**src/rtl/crc4_check.sv**
```systemverilog
// Serial CRC-3 (x^3+x+1) frame checker: collects a payload and its received CRC,
// recomputes the CRC over the payload and reports the verdict plus a saturating error count.
module crc4_check #(
    parameter int DATA_BITS = 9,
    parameter int CNT_W     = 8
) (
    input  logic                 i_clk,
    input  logic                 i_rst,
    input  logic                 i_data_in,
    input  logic                 i_wr_en,
    input  logic                 i_abort,
    output logic [DATA_BITS-1:0] o_rx_data,
    output logic [2:0]           o_rx_crc,
    output logic [2:0]           o_calc_crc,
    output logic                 o_frame_valid,
    output logic                 o_crc_ok,
    output logic                 o_crc_err,
    output logic                 o_busy,
    output logic [CNT_W-1:0]     o_err_count
);

    localparam int CW = ($clog2(DATA_BITS) > 2) ? $clog2(DATA_BITS) : 2;

    typedef enum logic [1:0] {
        IDLE = 2'd0,
        DATA = 2'd1,
        CRC  = 2'd2
    } state_t;

    function automatic logic [2:0] crc_step(input logic [2:0] crc, input logic d);
        logic fb;
        fb = crc[2] ^ d;
        return {crc[1], crc[0] ^ fb, fb};
    endfunction

    state_t               r_state;
    logic [CW-1:0]        r_cnt;
    logic [2:0]           r_lfsr;
    logic [DATA_BITS-1:0] r_shift;
    logic [2:0]           r_crc_sh;
    logic [DATA_BITS-1:0] r_rx_data;
    logic [2:0]           r_rx_crc;
    logic [2:0]           r_calc_crc;
    logic                 r_frame_valid;
    logic                 r_crc_ok;
    logic                 r_crc_err;
    logic                 r_busy;
    logic [CNT_W-1:0]     r_err_count;

    logic [DATA_BITS-1:0] w_shift_next;
    logic [2:0]           w_crc_full;
    logic                 w_match;

    // Next-value helpers shared by the state machine
    always_comb begin
        w_shift_next = (r_shift << 1) | DATA_BITS'(i_data_in);
        w_crc_full   = {r_crc_sh[1:0], i_data_in};
        w_match      = (w_crc_full == r_lfsr);
    end

    // Frame reception state machine with registered result outputs
    always_ff @(posedge i_clk) begin
        if (i_rst) begin
            r_state       <= IDLE;
            r_cnt         <= '0;
            r_lfsr        <= 3'b000;
            r_shift       <= '0;
            r_crc_sh      <= 3'b000;
            r_rx_data     <= '0;
            r_rx_crc      <= 3'b000;
            r_calc_crc    <= 3'b000;
            r_frame_valid <= 1'b0;
            r_crc_ok      <= 1'b0;
            r_crc_err     <= 1'b0;
            r_busy        <= 1'b0;
            r_err_count   <= '0;
        end else begin
            r_frame_valid <= 1'b0;
            r_crc_err     <= 1'b0;
            if (i_abort) begin
                // Same-cycle bit is dropped; previous results stay visible
                r_state  <= IDLE;
                r_cnt    <= '0;
                r_lfsr   <= 3'b000;
                r_shift  <= '0;
                r_crc_sh <= 3'b000;
                r_busy   <= 1'b0;
            end else if (i_wr_en) begin
                case (r_state)
                    IDLE: begin
                        r_shift <= w_shift_next;
                        r_lfsr  <= crc_step(3'b000, i_data_in);
                        r_busy  <= 1'b1;
                        if (DATA_BITS == 1) begin
                            r_state <= CRC;
                            r_cnt   <= '0;
                        end else begin
                            r_state <= DATA;
                            r_cnt   <= CW'(1);
                        end
                    end
                    DATA: begin
                        r_shift <= w_shift_next;
                        r_lfsr  <= crc_step(r_lfsr, i_data_in);
                        if (r_cnt == CW'(DATA_BITS - 1)) begin
                            r_state <= CRC;
                            r_cnt   <= '0;
                        end else begin
                            r_cnt <= r_cnt + CW'(1);
                        end
                    end
                    CRC: begin
                        r_crc_sh <= w_crc_full;
                        if (r_cnt == CW'(2)) begin
                            r_state       <= IDLE;
                            r_cnt         <= '0;
                            r_lfsr        <= 3'b000;
                            r_busy        <= 1'b0;
                            r_rx_data     <= r_shift;
                            r_rx_crc      <= w_crc_full;
                            r_calc_crc    <= r_lfsr;
                            r_frame_valid <= 1'b1;
                            r_crc_ok      <= w_match;
                            r_crc_err     <= ~w_match;
                            if (!w_match && (r_err_count != {CNT_W{1'b1}})) begin
                                r_err_count <= r_err_count + CNT_W'(1);
                            end
                        end else begin
                            r_cnt <= r_cnt + CW'(1);
                        end
                    end
                    default: begin
                        r_state <= IDLE;
                        r_cnt   <= '0;
                        r_lfsr  <= 3'b000;
                        r_busy  <= 1'b0;
                    end
                endcase
            end
        end
    end

    assign o_rx_data     = r_rx_data;
    assign o_rx_crc      = r_rx_crc;
    assign o_calc_crc    = r_calc_crc;
    assign o_frame_valid = r_frame_valid;
    assign o_crc_ok      = r_crc_ok;
    assign o_crc_err     = r_crc_err;
    assign o_busy        = r_busy;
    assign o_err_count   = r_err_count;

endmodule
```
**config.mk**
```make
export PLATFORM = ihp-sg13g2
export DESIGN_NAME = crc4_check
export DESIGN_NICKNAME = d
export VERILOG_FILES = /design/src/rtl/crc4_check.sv
export SDC_FILE = /design/constraint.sdc
export NUM_CORES = 1
export LEC_CHECK = 0
export BUFFER_PORTS_ARGS = -buffer_cell sg13g2_buf_1
export CAP_MARGIN = 40
export CORE_MARGIN = 22
export CORE_UTILIZATION = 51
export DETAILED_ROUTE_END_ITERATION = 10
export PLACE_DENSITY = 0.75
export RECOVER_POWER = 50
export SYNTH_ARGS = -nofsm -noshare
export SYNTH_HDL_FRONTEND = slang
export SYNTH_SLANG_ARGS = --single-unit
```
**constraint.sdc**
```tcl
create_clock -name i_clk -period 1.2 [get_ports i_clk]
set_input_delay 0.18 -clock i_clk [delete_from_list [all_inputs] [get_ports i_clk]]
set_output_delay 0.18 -clock i_clk [all_outputs]
set_load 0.01 [all_outputs]
```
Word-level counts from Yosys, hierarchy flattened

Cells that the tools add are included.

Register bits: 47
Input bits: 5
Word-level logic and storage cells: 57

Add/subtract/negate cells: 2
Equality and inequality tests: 8
Muxes and demuxes: 11
Bitwise gates (word level): 9
Reductions and logical operators: 14

Operators by type and width:

| cell                                                | count |
|---|---|
| case mux 4 bit (3 select lines)                     | 1 |
| bitwise OR 9 x 1 -> 9 bit                           | 1 |
| case mux 3 bit (3 select lines)                     | 1 |
| adder 8 x 1 -> 8 bit, second input constant         | 1 |
| 2-to-1 mux 4 bit                                    | 2 |
| != test 8 bit, second input constant                | 1 |
| inverter 1 bit                                      | 6 |
| case mux 2 bit (3 select lines)                     | 1 |
| AND reduction 2 bit                                 | 3 |
| AND reduction 3 bit                                 | 2 |
| AND reduction 5 bit                                 | 1 |
| OR reduction 5 bit                                  | 1 |
| adder 4 x 1 -> 4 bit, second input constant         | 1 |
| equality test 4 x 2 -> 1 bit, second input constant | 1 |
| equality test 4 bit, second input constant          | 1 |
| 2-to-1 mux 2 bit                                    | 2 |
| != test 2 bit, second input constant                | 2 |
| AND reduction 4 bit                                 | 1 |
| OR reduction 2 bit                                  | 2 |
| OR reduction 4 bit                                  | 1 |
| equality test 3 bit                                 | 1 |
| 2-to-1 mux 3 bit                                    | 1 |
| case mux 1 bit (3 select lines)                     | 1 |
| equality test 2 x 1 -> 1 bit, second input constant | 1 |
| 6 further kinds                                     | 8 |

Logic depth before layout (Yosys ltp)

Gate-level depths: netlist of the first run.

Depth in word-level cells: 4
Mapped depth: 7
Depth with buffers taken out: 5

Worst setup path after synthesis of the first run

Ideal clock, no wire load.

Path kind: register to register
Start point: register r_cnt[2]
End point: register r_err_count[1], in the netlist o_err_count[1]
Data arrival time: 1036 ps
Data required time: 1076 ps
Slack: 40 ps
Stages on the path, launching flop included: 8
Buffers on the path: 2
Period minus slack after synthesis: 1160 ps
Cell sequence: dfrbpq_1 or2_1 buf_1 or4_1 buf_4 nor4_2 xnor2_1 nor2_1

Word-level cells in the longest chain between the ends: 2

Ends and longest elaborated chain:

| item                                 | RTL line | source |
|---|---|---|
| from (decl)                          | 37       | `logic [CW-1:0] r_cnt;` |
| from (signal assigned)               | 109      | `r_cnt <= r_cnt + CW'(1);` |
| from (signal assigned)               | 129      | `r_cnt <= r_cnt + CW'(1);` |
| equality test 4 x 2 -> 1 bit         | 114      | `if (r_cnt == CW'(2)) begin` |
| AND reduction 5 bit (no source line) | --       |  |
| to (signal assigned)                 | 126      | `r_err_count <= r_err_count + CNT_W'(1);` |
| to (decl)                            | 48       | `logic [CNT_W-1:0] r_err_count;` |

Every way passes these cells.
A chain may end at the register's enable or synchronous reset.

Worst setup path in the final report of the first run

Start point: register r_state[0]
End point: register r_err_count[1], in the netlist o_err_count[1]

Word-level cells in the longest chain between the ends: 2

Ends and longest elaborated chain:

| item                                 | RTL line | source |
|---|---|---|
| from (decl)                          | 36       | `state_t r_state;` |
| from (signal assigned)               | 64       | `r_state <= IDLE;` |
| from (signal assigned)               | 82       | `r_state <= IDLE;` |
| from (signal assigned)               | 95       | `r_state <= CRC;` |
| equality test 2 bit                  | 89       | `case (r_state)` |
| AND reduction 5 bit (no source line) | --       |  |

Every way passes these cells.

==> flow_metrics.tcl, run 1 <==
set metrics [dict create \
    holdPathStages 4 \
    r2r_start "r_state[0]" \
    htree_levels 3 \
    num_rows 23 \
    start_util_pct 52.7 \
    die_h_um 134 \
    nets 362 \
    area_growth_pct 21.7 \
    period_share_pct 96.8 \
    yosys.area.top_type "dfrbpq_1" \
    taps 0 \
    fin_crit_ns 1.16 \
    insertion_delay_ns 0.23 \
    first_pass_iters 4 \
    vias 1872 \
    fin_cells 356 \
    yosysUniqueCellTypes 31 \
    place_inst 343 \
    drive_above_1_share_pct 5.90 \
    hold_class "input pin to flop" \
    reg2regPathDepth 6 \
    drv_slew 0 \
    tns_ns 0 \
    hold_violations 0 \
    grt_max_degree 9 \
    synthTopCellsByArea "dfrbpq_1 (56%), nand2_1 (11%), a21oi_1 (8.2%)" \
    drv_fanout 0 \
    clock_power_share_pct 21.1 \
    fmax_ghz 0.861 \
    placed_area_sq_um 4800 \
    utilization_pct 64.2 \
    clkTransAtPathRegs_ns 0.05 \
    leakagePower_nw 191 \
    netlist_top_cells_count "nand2_1 (61), dfrbpq_1 (47), a21oi_1 (37)" \
    drc_errors 0 \
    yosys_warnings 1 \
    synth_top_area_share_pct 56.3 \
    grt_pass1_wl_um 11100 \
    initialDrtViolationCount 74 \
    power_frac_comb_pct 3.4 \
    ys_seq_elements 47 \
    postCtsHoldBufs 0 \
    status "finished clean" \
    routabilityCongestion 0.475 \
    switching_share_pct 13.8 \
    synthFlopType "dfrbpq_1" \
    setup_viol_count_final 0 \
    post-dp-hpwl_um 5260 \
    postLayoutCellArea_sq_um 4980 \
    clk_path_buf_depth 2 \
    switchingPower_w 0.000390 \
    ir_drop_v 0.00492 \
    grt_setup_unrepaired "true" \
    worstPathArrival_ns 1.26 \
    cts_tree "built" \
    synth_area_sq_um 4090 \
    die_w_um 134 \
    synth.most_common_cell "nand2_1" \
    max_slew.worst_pin.slew_ns 0.262 \
    slew_headroom_pct 89.5 \
    synth_area_per_cell_sq_um 16.7 \
    synthCells 245 \
    drv_cap 0 \
    hold_end "r_cnt[0]" \
    cp-start-kind "flop" \
    worstSetupPathType "flop to flop" \
    numCtsBuffers 9 \
    ios 32 \
    wl_per_cell_um 18.9 \
    critPathRequiredTime_ns 1.30 \
    drt.antenna.violating_nets 0 \
    crit_fanout 5 \
    ys_seq_area_share_pct 56.3 \
    core_region_area_sq_um 7760 \
    cts.sinks 47 \
    skew_ns 0.00672 \
    port-buffer-count 31 \
    die_area_sq_um 17800 \
    vias_per_cell 5.26 \
    antenna_found_initial 0 \
    power_density_nw_per_um2 566 \
    ff2ff_setup_slack_ns 0.04 \
    cts_root_buf "buf_4" \
    endpoint_kind "flop" \
    hp-start "i_wr_en" \
    diodes 0 \
    p_int_w 0.00243 \
    track_usage_pct 5.49 \
    wirelength_um 6720 \
    grt.overflow.total 0 \
    r2r_end "o_err_count[1]" \
    p_seq_share_pct 75.4 \
    grt_pass1_vias 1935 \
]
metrics by stage:
stage	total power (W)	setup slack, ns	hold WS, ns
after global routing	0.00290	-0.0311	0.232
after CTS	0.00284	0.0369	0.237
final	0.00282	0.0389	0.240
after detailed placement	0.00224	-0.00208	0.289
after floorplan	0.00222	0.0398	0.273
after global placement	0.00224	0.0371	0.284
per-layer routing:
metal / track usage (%) / vias to the layer above / wire length [um]
Metal1: - / 1040 / -
Metal2: 14.2 / 820 / 3730
Metal3: 8.49 / 12 / 2940
Metal4: 0 / 0 / 52
Metal5: 0 / - / 0
worst max-delay path, cell delays in order (launching register included):
cell and delay [ns]:
dfrbpq_1 0.18, nand3b_1 0.13, or4_1 0.29, buf_2 0.13
nor4_2 0.15, xnor2_1 0.10, nor2_1 0.06
what timing repair did:
action                                  4_1_cts  5_1_grt
endpoints found under the setup margin        0       13
resized for setup                             0        7
setup buffers                                 0        3
cell families after synthesis:
group / synth area share, %
AND/OR/NAND/NOR: 24.2
other: 0.177
AO/OA/AOI/OAI: 11.2
XOR/XNOR: 3.55
buffers and inverters: 3.77
multiplexers: 0.887
flip-flops: 56.3
registers in the layout, summed over array words and instances, names as in the netlist:
signal         count
r_cnt              4
o_err_count        8
o_crc_err          1
o_busy             1
r_state            2
r_lfsr             3
o_crc_ok           1
r_crc_sh           2
o_rx_crc           3
o_calc_crc         3
r_shift            9
o_frame_valid      1
o_rx_data          9
placed cells by master (no fill, tap or decap), types with 2 or more instances in the layout:
cell      count
buf_1        62
nand2_1      61
tiehi        47
dfrbpq_1     46
a21oi_1      37
nor2_1       17
buf_4        10
o21ai_1       8
inv_1         7
nand3_1       7
nor3_1        6
xnor2_1       6
nor2b_1       5
nand4_1       4
xor2_1        4
buf_2         4
nor3_2        3
or2_1         2
nand2b_1      2
nand3b_1      2
nor4_2        2
and4_1        2
a22oi_1       2
mux2_1        2
cell type report:
class,count,area [sq um]
multi-input combinational,178,1640
clock inverter,1,5.44
timing repair buffer,68,524
sequential,47,2300
clock buffer,9,131
inverter,6,32.7
fill,402,2780
tie,47,341
how the worst max path moves through the flow:
stage | from | endpoint | cells after the start | slack [ns]
after floorplan | r_cnt[2] | o_err_count[1] | 7 | 0.04
after global placement | i_wr_en | r_shift[3] | 8 | 0.04
after detailed placement | i_wr_en | o_rx_data[5] | 7 | -0.002
after CTS | r_cnt[2] | o_rx_data[5] | 6 | 0.04
after global routing | r_state[0] | o_err_count[1] | 6 | -0.03
final | r_state[0] | o_err_count[1] | 6 | 0.04
power by group through the flow:
stage,Clock (W),Sequential (W),Combinational [W]
after floorplan,0,0.00215,0.0000640
after CTS,0.000621,0.00212,0.0000919
after detailed placement,0,0.00215,0.0000917
after global placement,0,0.00215,0.0000903
after global routing,0.000671,0.00212,0.000111
final,0.000596,0.00213,0.0000959
Note: power is estimated with default switching activity, not from simulation.
==> run 2: changes to the inputs <==
GPL_ROUTABILITY_DRIVEN = 1   (was not set)
GPL_TIMING_DRIVEN = 0   (was not set)
SETUP_SLACK_MARGIN = 0.05   (was not set)
==> run 2 against run 1 <==
Against the previous run: the run now ends with setup timing unresolved; wire length rose by 16%; combinational power up 14%; core utilization up 4.9 points; setup slack lost 0.11 ns; register-to-register slack got worse by 0.11 ns; first-iteration DRC count is 12% higher; worst hold slack worse by 0.045 ns; sequential power about the same; count of clock-buffer cells in the layout rose by 6; fmax shrank 8.8%; sequential share of layout area down 3.2 points; flip-flop and latch count is the same; critical path type unchanged; critical endpoint is now o_err_count[5]; largest power group unchanged.
==> flow_metrics.tcl, run 2 (same netlist as run 1, synthesis figures left out) <==
set metrics [dict create \
    slew_headroom_pct 88.4 \
    insertion_delay_ns 0.23 \
    cpPeakStageDelay_ns 0.20 \
    drv_cap 0 \
    drv_slew 0 \
    status "finished, violations left" \
    die_w_um 134 \
    cts_tree "built" \
    hold_class "input pin to flop" \
    final_common_cell "buf_1" \
    clk_path_buf_depth 2 \
    worstSetupPathType "flop to flop" \
    power_density_nw_per_um2 546 \
    initialDrtViolationCount 83 \
    wl_per_cell_um 20.6 \
    antenna_found_initial 0 \
    worst_slack_ns -0.0727 \
    cts_root_buf "buf_4" \
    diodes 0 \
    worstPathCellList "nand3b_1 -> buf_2 -> or4_1 -> buf_2 -> nor3_2 -> nand3_1 -> mux2_1" \
    drv_fanout 0 \
    vias 1982 \
    place_ws_ns -0.488 \
    grt_max_degree 9 \
    ios 32 \
    cts.sinks 47 \
    setup_viol_count_final 12 \
    crit_fanout 3 \
    hold_violations 0 \
    drt.antenna.violating_nets 0 \
    total_power_w 0.00293 \
    grt.overflow.total 0 \
    failed_checks "setup timing" \
    drc_errors 0 \
    grt_pass1_vias 2023 \
    cp-start-kind "flop" \
    max_slew.worst_pin.slew_ns 0.292 \
    grtUsagemetal4_pct 0 \
    grt_setup_unrepaired "true" \
    port-buffer-count 30 \
    worstPathArrival_ns 1.39 \
    dr_wl_metal4_um 135 \
    numCtsBuffers 9 \
    first_pass_iters 4 \
    drive_above_1_share_pct 13.0 \
    num_rows 23 \
    area_growth_pct 31.0 \
    routabilityCongestion 0.474 \
    wirelength_um 7780 \
    track_usage_pct 6.18 \
    endpoint_kind "flop" \
    top_usage_layer "Metal2" \
    period_share_pct 106 \
    skew_ns 0.00776 \
    grt_pass1_wl_um 12300 \
    core_region_area_sq_um 7760 \
    use_metal2_pct 17.1 \
    htree_levels 3 \
    grtUsagemetal3_pct 8.71 \
    clkTransAtPathRegs_ns 0.05 \
    nets 377 \
    wl_metal2_um 4490 \
    fin_crit_ns 1.27 \
    ir_drop_v 0.00607 \
    fmax_ghz 0.786 \
    critPathRequiredTime_ns 1.31 \
    taps 0 \
    crit_top_cell "buf_2" \
    die_h_um 134 \
    vias_per_cell 5.26 \
    metal3WireLength_um 3160 \
    leakagePower_nw 176 \
    final_cell_mix "buf_1 (69), nand2_1 (57), tiehi (47), dfrbpq_1 (43), a21oi_1 (35)" \
    start_util_pct 52.7 \
    slowest_stage "dfrbpq_1" \
    postCtsHoldBufs 0 \
    post-dp-hpwl_um 5510 \
    die_area_sq_um 17800 \
]
==> run 2: area by class of cell <==
| type | instances | area (sq um) |
|---|---|---|
| plain buffers | 13 | 152 |
| multi-input cells | 178 | 1690 |
| clock buffers | 15 | 174 |
| repair buffers | 70 | 650 |
| tie cells | 47 | 341 |
| fillers | 372 | 2400 |
| flip-flops and latches | 47 | 2310 |
| inverters | 6 | 32.7 |
| clock inverters | 1 | 5.44 |
==> run 2: per-layer routing <==
metal	up-vias	share of wire, %
Metal3	36	41
Metal1	1073	-
Metal2	873	58
Metal4	0	1.7
Metal5	-	0
==> run 2: through the flow <==
step	area [sq um]	hold WS, ns	std cells	util, %	TNS [ns]
after detailed placement	4750	0.289	334	61.2	-8.13
after global placement	4660	0.285	321	60.0	-1.98
after CTS	5220	0.190	374	67.2	0
after floorplan	4440	0.273	291	-	0
after global routing	5360	0.216	377	69.1	-1.26
final	5360	0.195	377	69.1	-0.277
==> run 2: worst paths after layout <==
check	from	end	slack (ns)	depth (start not counted)
worst max-delay path	r_state[0]	o_err_count[5]	-0.07	7
worst min-delay path	i_rst	o_rx_crc[0]	0.19	3
worst max register to register	r_state[0]	o_err_count[5]	-0.07	7
worst min register to register	o_rx_data[4]	o_rx_data[4]	0.30	2
==> run 2: worst max-delay path: cells and delay by family (launching register included) <==
family	cells	cell delay, ns
muxes	1	0.16
buffers and inverters	2	0.24
and+or+nand+nor	4	0.55
DFF	1	0.20
==> run 2: where the power goes <==
group	switching [W]	internal [W]	total [W]
sequential	0.00000439	0.00212	0.00212
combinational	0.0000759	0.0000327	0.000109
clock	0.000359	0.000335	0.000694
==> run 2: timing repair <==
action	CTS	global route
setup buffers	25	6
setup endpoints to repair	31	41
endpoints found under the hold margin	0	0
resized for setup	17	29
pin swaps	8	6
==> run 3: changes to the inputs <==
SLEW_MARGIN = 0   (was not set)
clock period = 1.16 ns   (was 1.2 ns; I/O delays follow)
==> run 3 against run 2 <==
Against the previous run: the run still ends with setup timing unresolved; register-to-register slack is essentially flat; worst hold slack gained 0.034 ns; critical path depth grew 1; final cell count grew 1.1%; fmax grew 3.6%; flip-flop and latch count is the same; total power grew 3.5%; highest routed layer unchanged.
==> flow_metrics.tcl, run 3 (same netlist as run 1, synthesis figures left out) <==
set metrics [dict create \
    port-buffer-count 30 \
    die_w_um 134 \
    clk_path_buf_depth 2 \
    grt_pass1_vias 2039 \
    setup_viol_count_final 19 \
    path_depth 8 \
    taps 0 \
    worstPathArrival_ns 1.33 \
    fin_crit_ns 1.23 \
    cpPeakStageDelay_ns 0.24 \
    nets 381 \
    drv_fanout 0 \
    routabilityCongestion 0.478 \
    leakagePower_nw 165 \
    total_power_w 0.00303 \
    period_share_pct 106 \
    failed_checks "setup timing" \
    postCtsHoldBufs 0 \
    post-dp-hpwl_um 5660 \
    area_growth_pct 37.7 \
    max_slew.worst_pin.slew_ns 0.268 \
    cts.sinks 47 \
    holdPathStages 4 \
    wl_per_cell_um 21.6 \
    die_h_um 134 \
    cp_top_family "simple AND/OR/NAND/NOR gates" \
    skew_ns 0.00638 \
    vias 2058 \
    hold_violations 0 \
    vias_per_cell 5.40 \
    wirelength_um 8230 \
    ios 32 \
    ff2ff_setup_slack_ns -0.07 \
    hold_class "input pin to flop" \
    cts_tree "built" \
    tns_ns -0.798 \
    cts_root_buf "buf_4" \
    drt.antenna.violating_nets 0 \
    numCtsBuffers 9 \
    status "finished, violations left" \
    reg2regPathDepth 8 \
    critPathRequiredTime_ns 1.26 \
    power_frac_comb_pct 3.9 \
    die_area_sq_um 17800 \
    clock_power_share_pct 23.5 \
    worstPathCellList "or2_1 -> buf_8 -> buf_1 -> nor4_2 -> buf_2 -> buf_8 -> nand2_2 -> a21oi_2" \
    drive_above_1_share_pct 21.5 \
    num_rows 23 \
    p_int_w 0.00258 \
    final_cell_mix "buf_1 (73), tiehi (47), dfrbpq_1 (42), nand2_1 (36), nand2_2 (25)" \
    fillers 357 \
    insertion_delay_ns 0.23 \
    start_util_pct 52.7 \
    p_seq_share_pct 72.6 \
    ir_drop_v 0.00517 \
    slew_headroom_pct 89.3 \
    worstSetupPathType "flop to flop" \
    fmax_ghz 0.814 \
    initialDrtViolationCount 107 \
    slowest_stage "nor4_2" \
    first_pass_iters 4 \
    crit_fanout 8 \
    switchingPower_w 0.000452 \
    final_common_cell "buf_1" \
    worst_slack_ns -0.0690 \
    power_density_nw_per_um2 538 \
    crit_top_cell "buf_8" \
    track_usage_pct 6.43 \
    core_region_area_sq_um 7760 \
    switching_share_pct 14.9 \
    drc_errors 0 \
    diodes 0 \
    drv_cap 0 \
    clkTransAtPathRegs_ns 0.05 \
    antenna_found_initial 0 \
    drv_slew 0 \
    grt_pass1_wl_um 12700 \
    grt_setup_unrepaired "true" \
    endpoint_kind "flop" \
    grt_max_degree 9 \
    grt.overflow.total 0 \
    cp-start-kind "flop" \
    cp_num_buf_inv 4 \
    htree_levels 3 \
]
==> run 3: cell count changes in the layout (fill, tap and decap cells not counted), moves of 3 or more <==
cell and change:
buf_16 +3, nand2_2 +21, buf_1 +4, a21oi_2 +12, a21oi_1 -12, nand2_1 -21
==> run 3: layout make-up <==
cell class,instances,area [sq um],share of cell area [%]
buffer,13,185,3.29
multi-input combinational,178,1830,32.4
timing repair buffer,74,758,13.5
tie,47,341,6.05
inverter,6,32.7,0.580
clock inverter,1,5.44,0.0966
clock buffer,15,174,3.09
sequential,47,2310,41.0
==> run 3: final timing paths <==
kind | start | end
min | i_rst | r_cnt[0]
max | r_cnt[2] | o_rx_data[8]
max reg2reg | r_cnt[2] | o_rx_data[8]
min reg2reg | o_rx_data[7] | o_rx_data[7]
==> run 3: power by group through the flow <==
| stage | registers [W] | clock network [W] | logic (W) |
|---|---|---|---|
| floorplan | 0.00223 | 0 | 0.0000666 |
| global placement | 0.00223 | 0 | 0.0000880 |
| detailed placement | 0.00223 | 0 | 0.0000982 |
| CTS | 0.00220 | 0.000730 | 0.000105 |
| global route | 0.00220 | 0.000780 | 0.000131 |
| finish | 0.00220 | 0.000712 | 0.000118 |
==> run 3: stage by stage <==
step | instances | instance area [sq um] | hold slack [ns] | utilization [%] | worst slack (ns)
floorplan | 291 | 4440 | 0.273 | - | 0.00554
global placement | 321 | 4660 | 0.284 | 60.0 | -0.179
detailed placement | 334 | 4750 | 0.289 | 61.2 | -0.573
CTS | 376 | 5370 | 0.223 | 69.2 | -0.0257
global route | 381 | 5630 | 0.235 | 72.6 | -0.140
finish | 381 | 5630 | 0.228 | 72.6 | -0.0690
==> run 3: repair_timing <==
action / 4_1_cts / 5_1_grt
setup buffers: 28 / 7
pin swaps: 20 / 14
hold endpoints to repair: 0 / 0
resized for setup: 39 / 44
endpoints found under the setup margin: 31 / 40
==> run 3: routing by layer <==
layer   global-route usage, %  part of all wire (%)  wire (um)  vias to the layer above
Metal1                      -                     -          -                     1085
Metal2                   17.5                    55       4540                      892
Metal3                   9.07                    39       3230                       81
Metal4                  0.266                   5.5        453                        0
Metal5                      0                     0          0                        -
==> run 3: tightest hold or removal path, stage by stage <==
cell	delay (ns)
buf_1	0.06
or2_1	0.07
buf_1	0.08
nor3_1	0.05
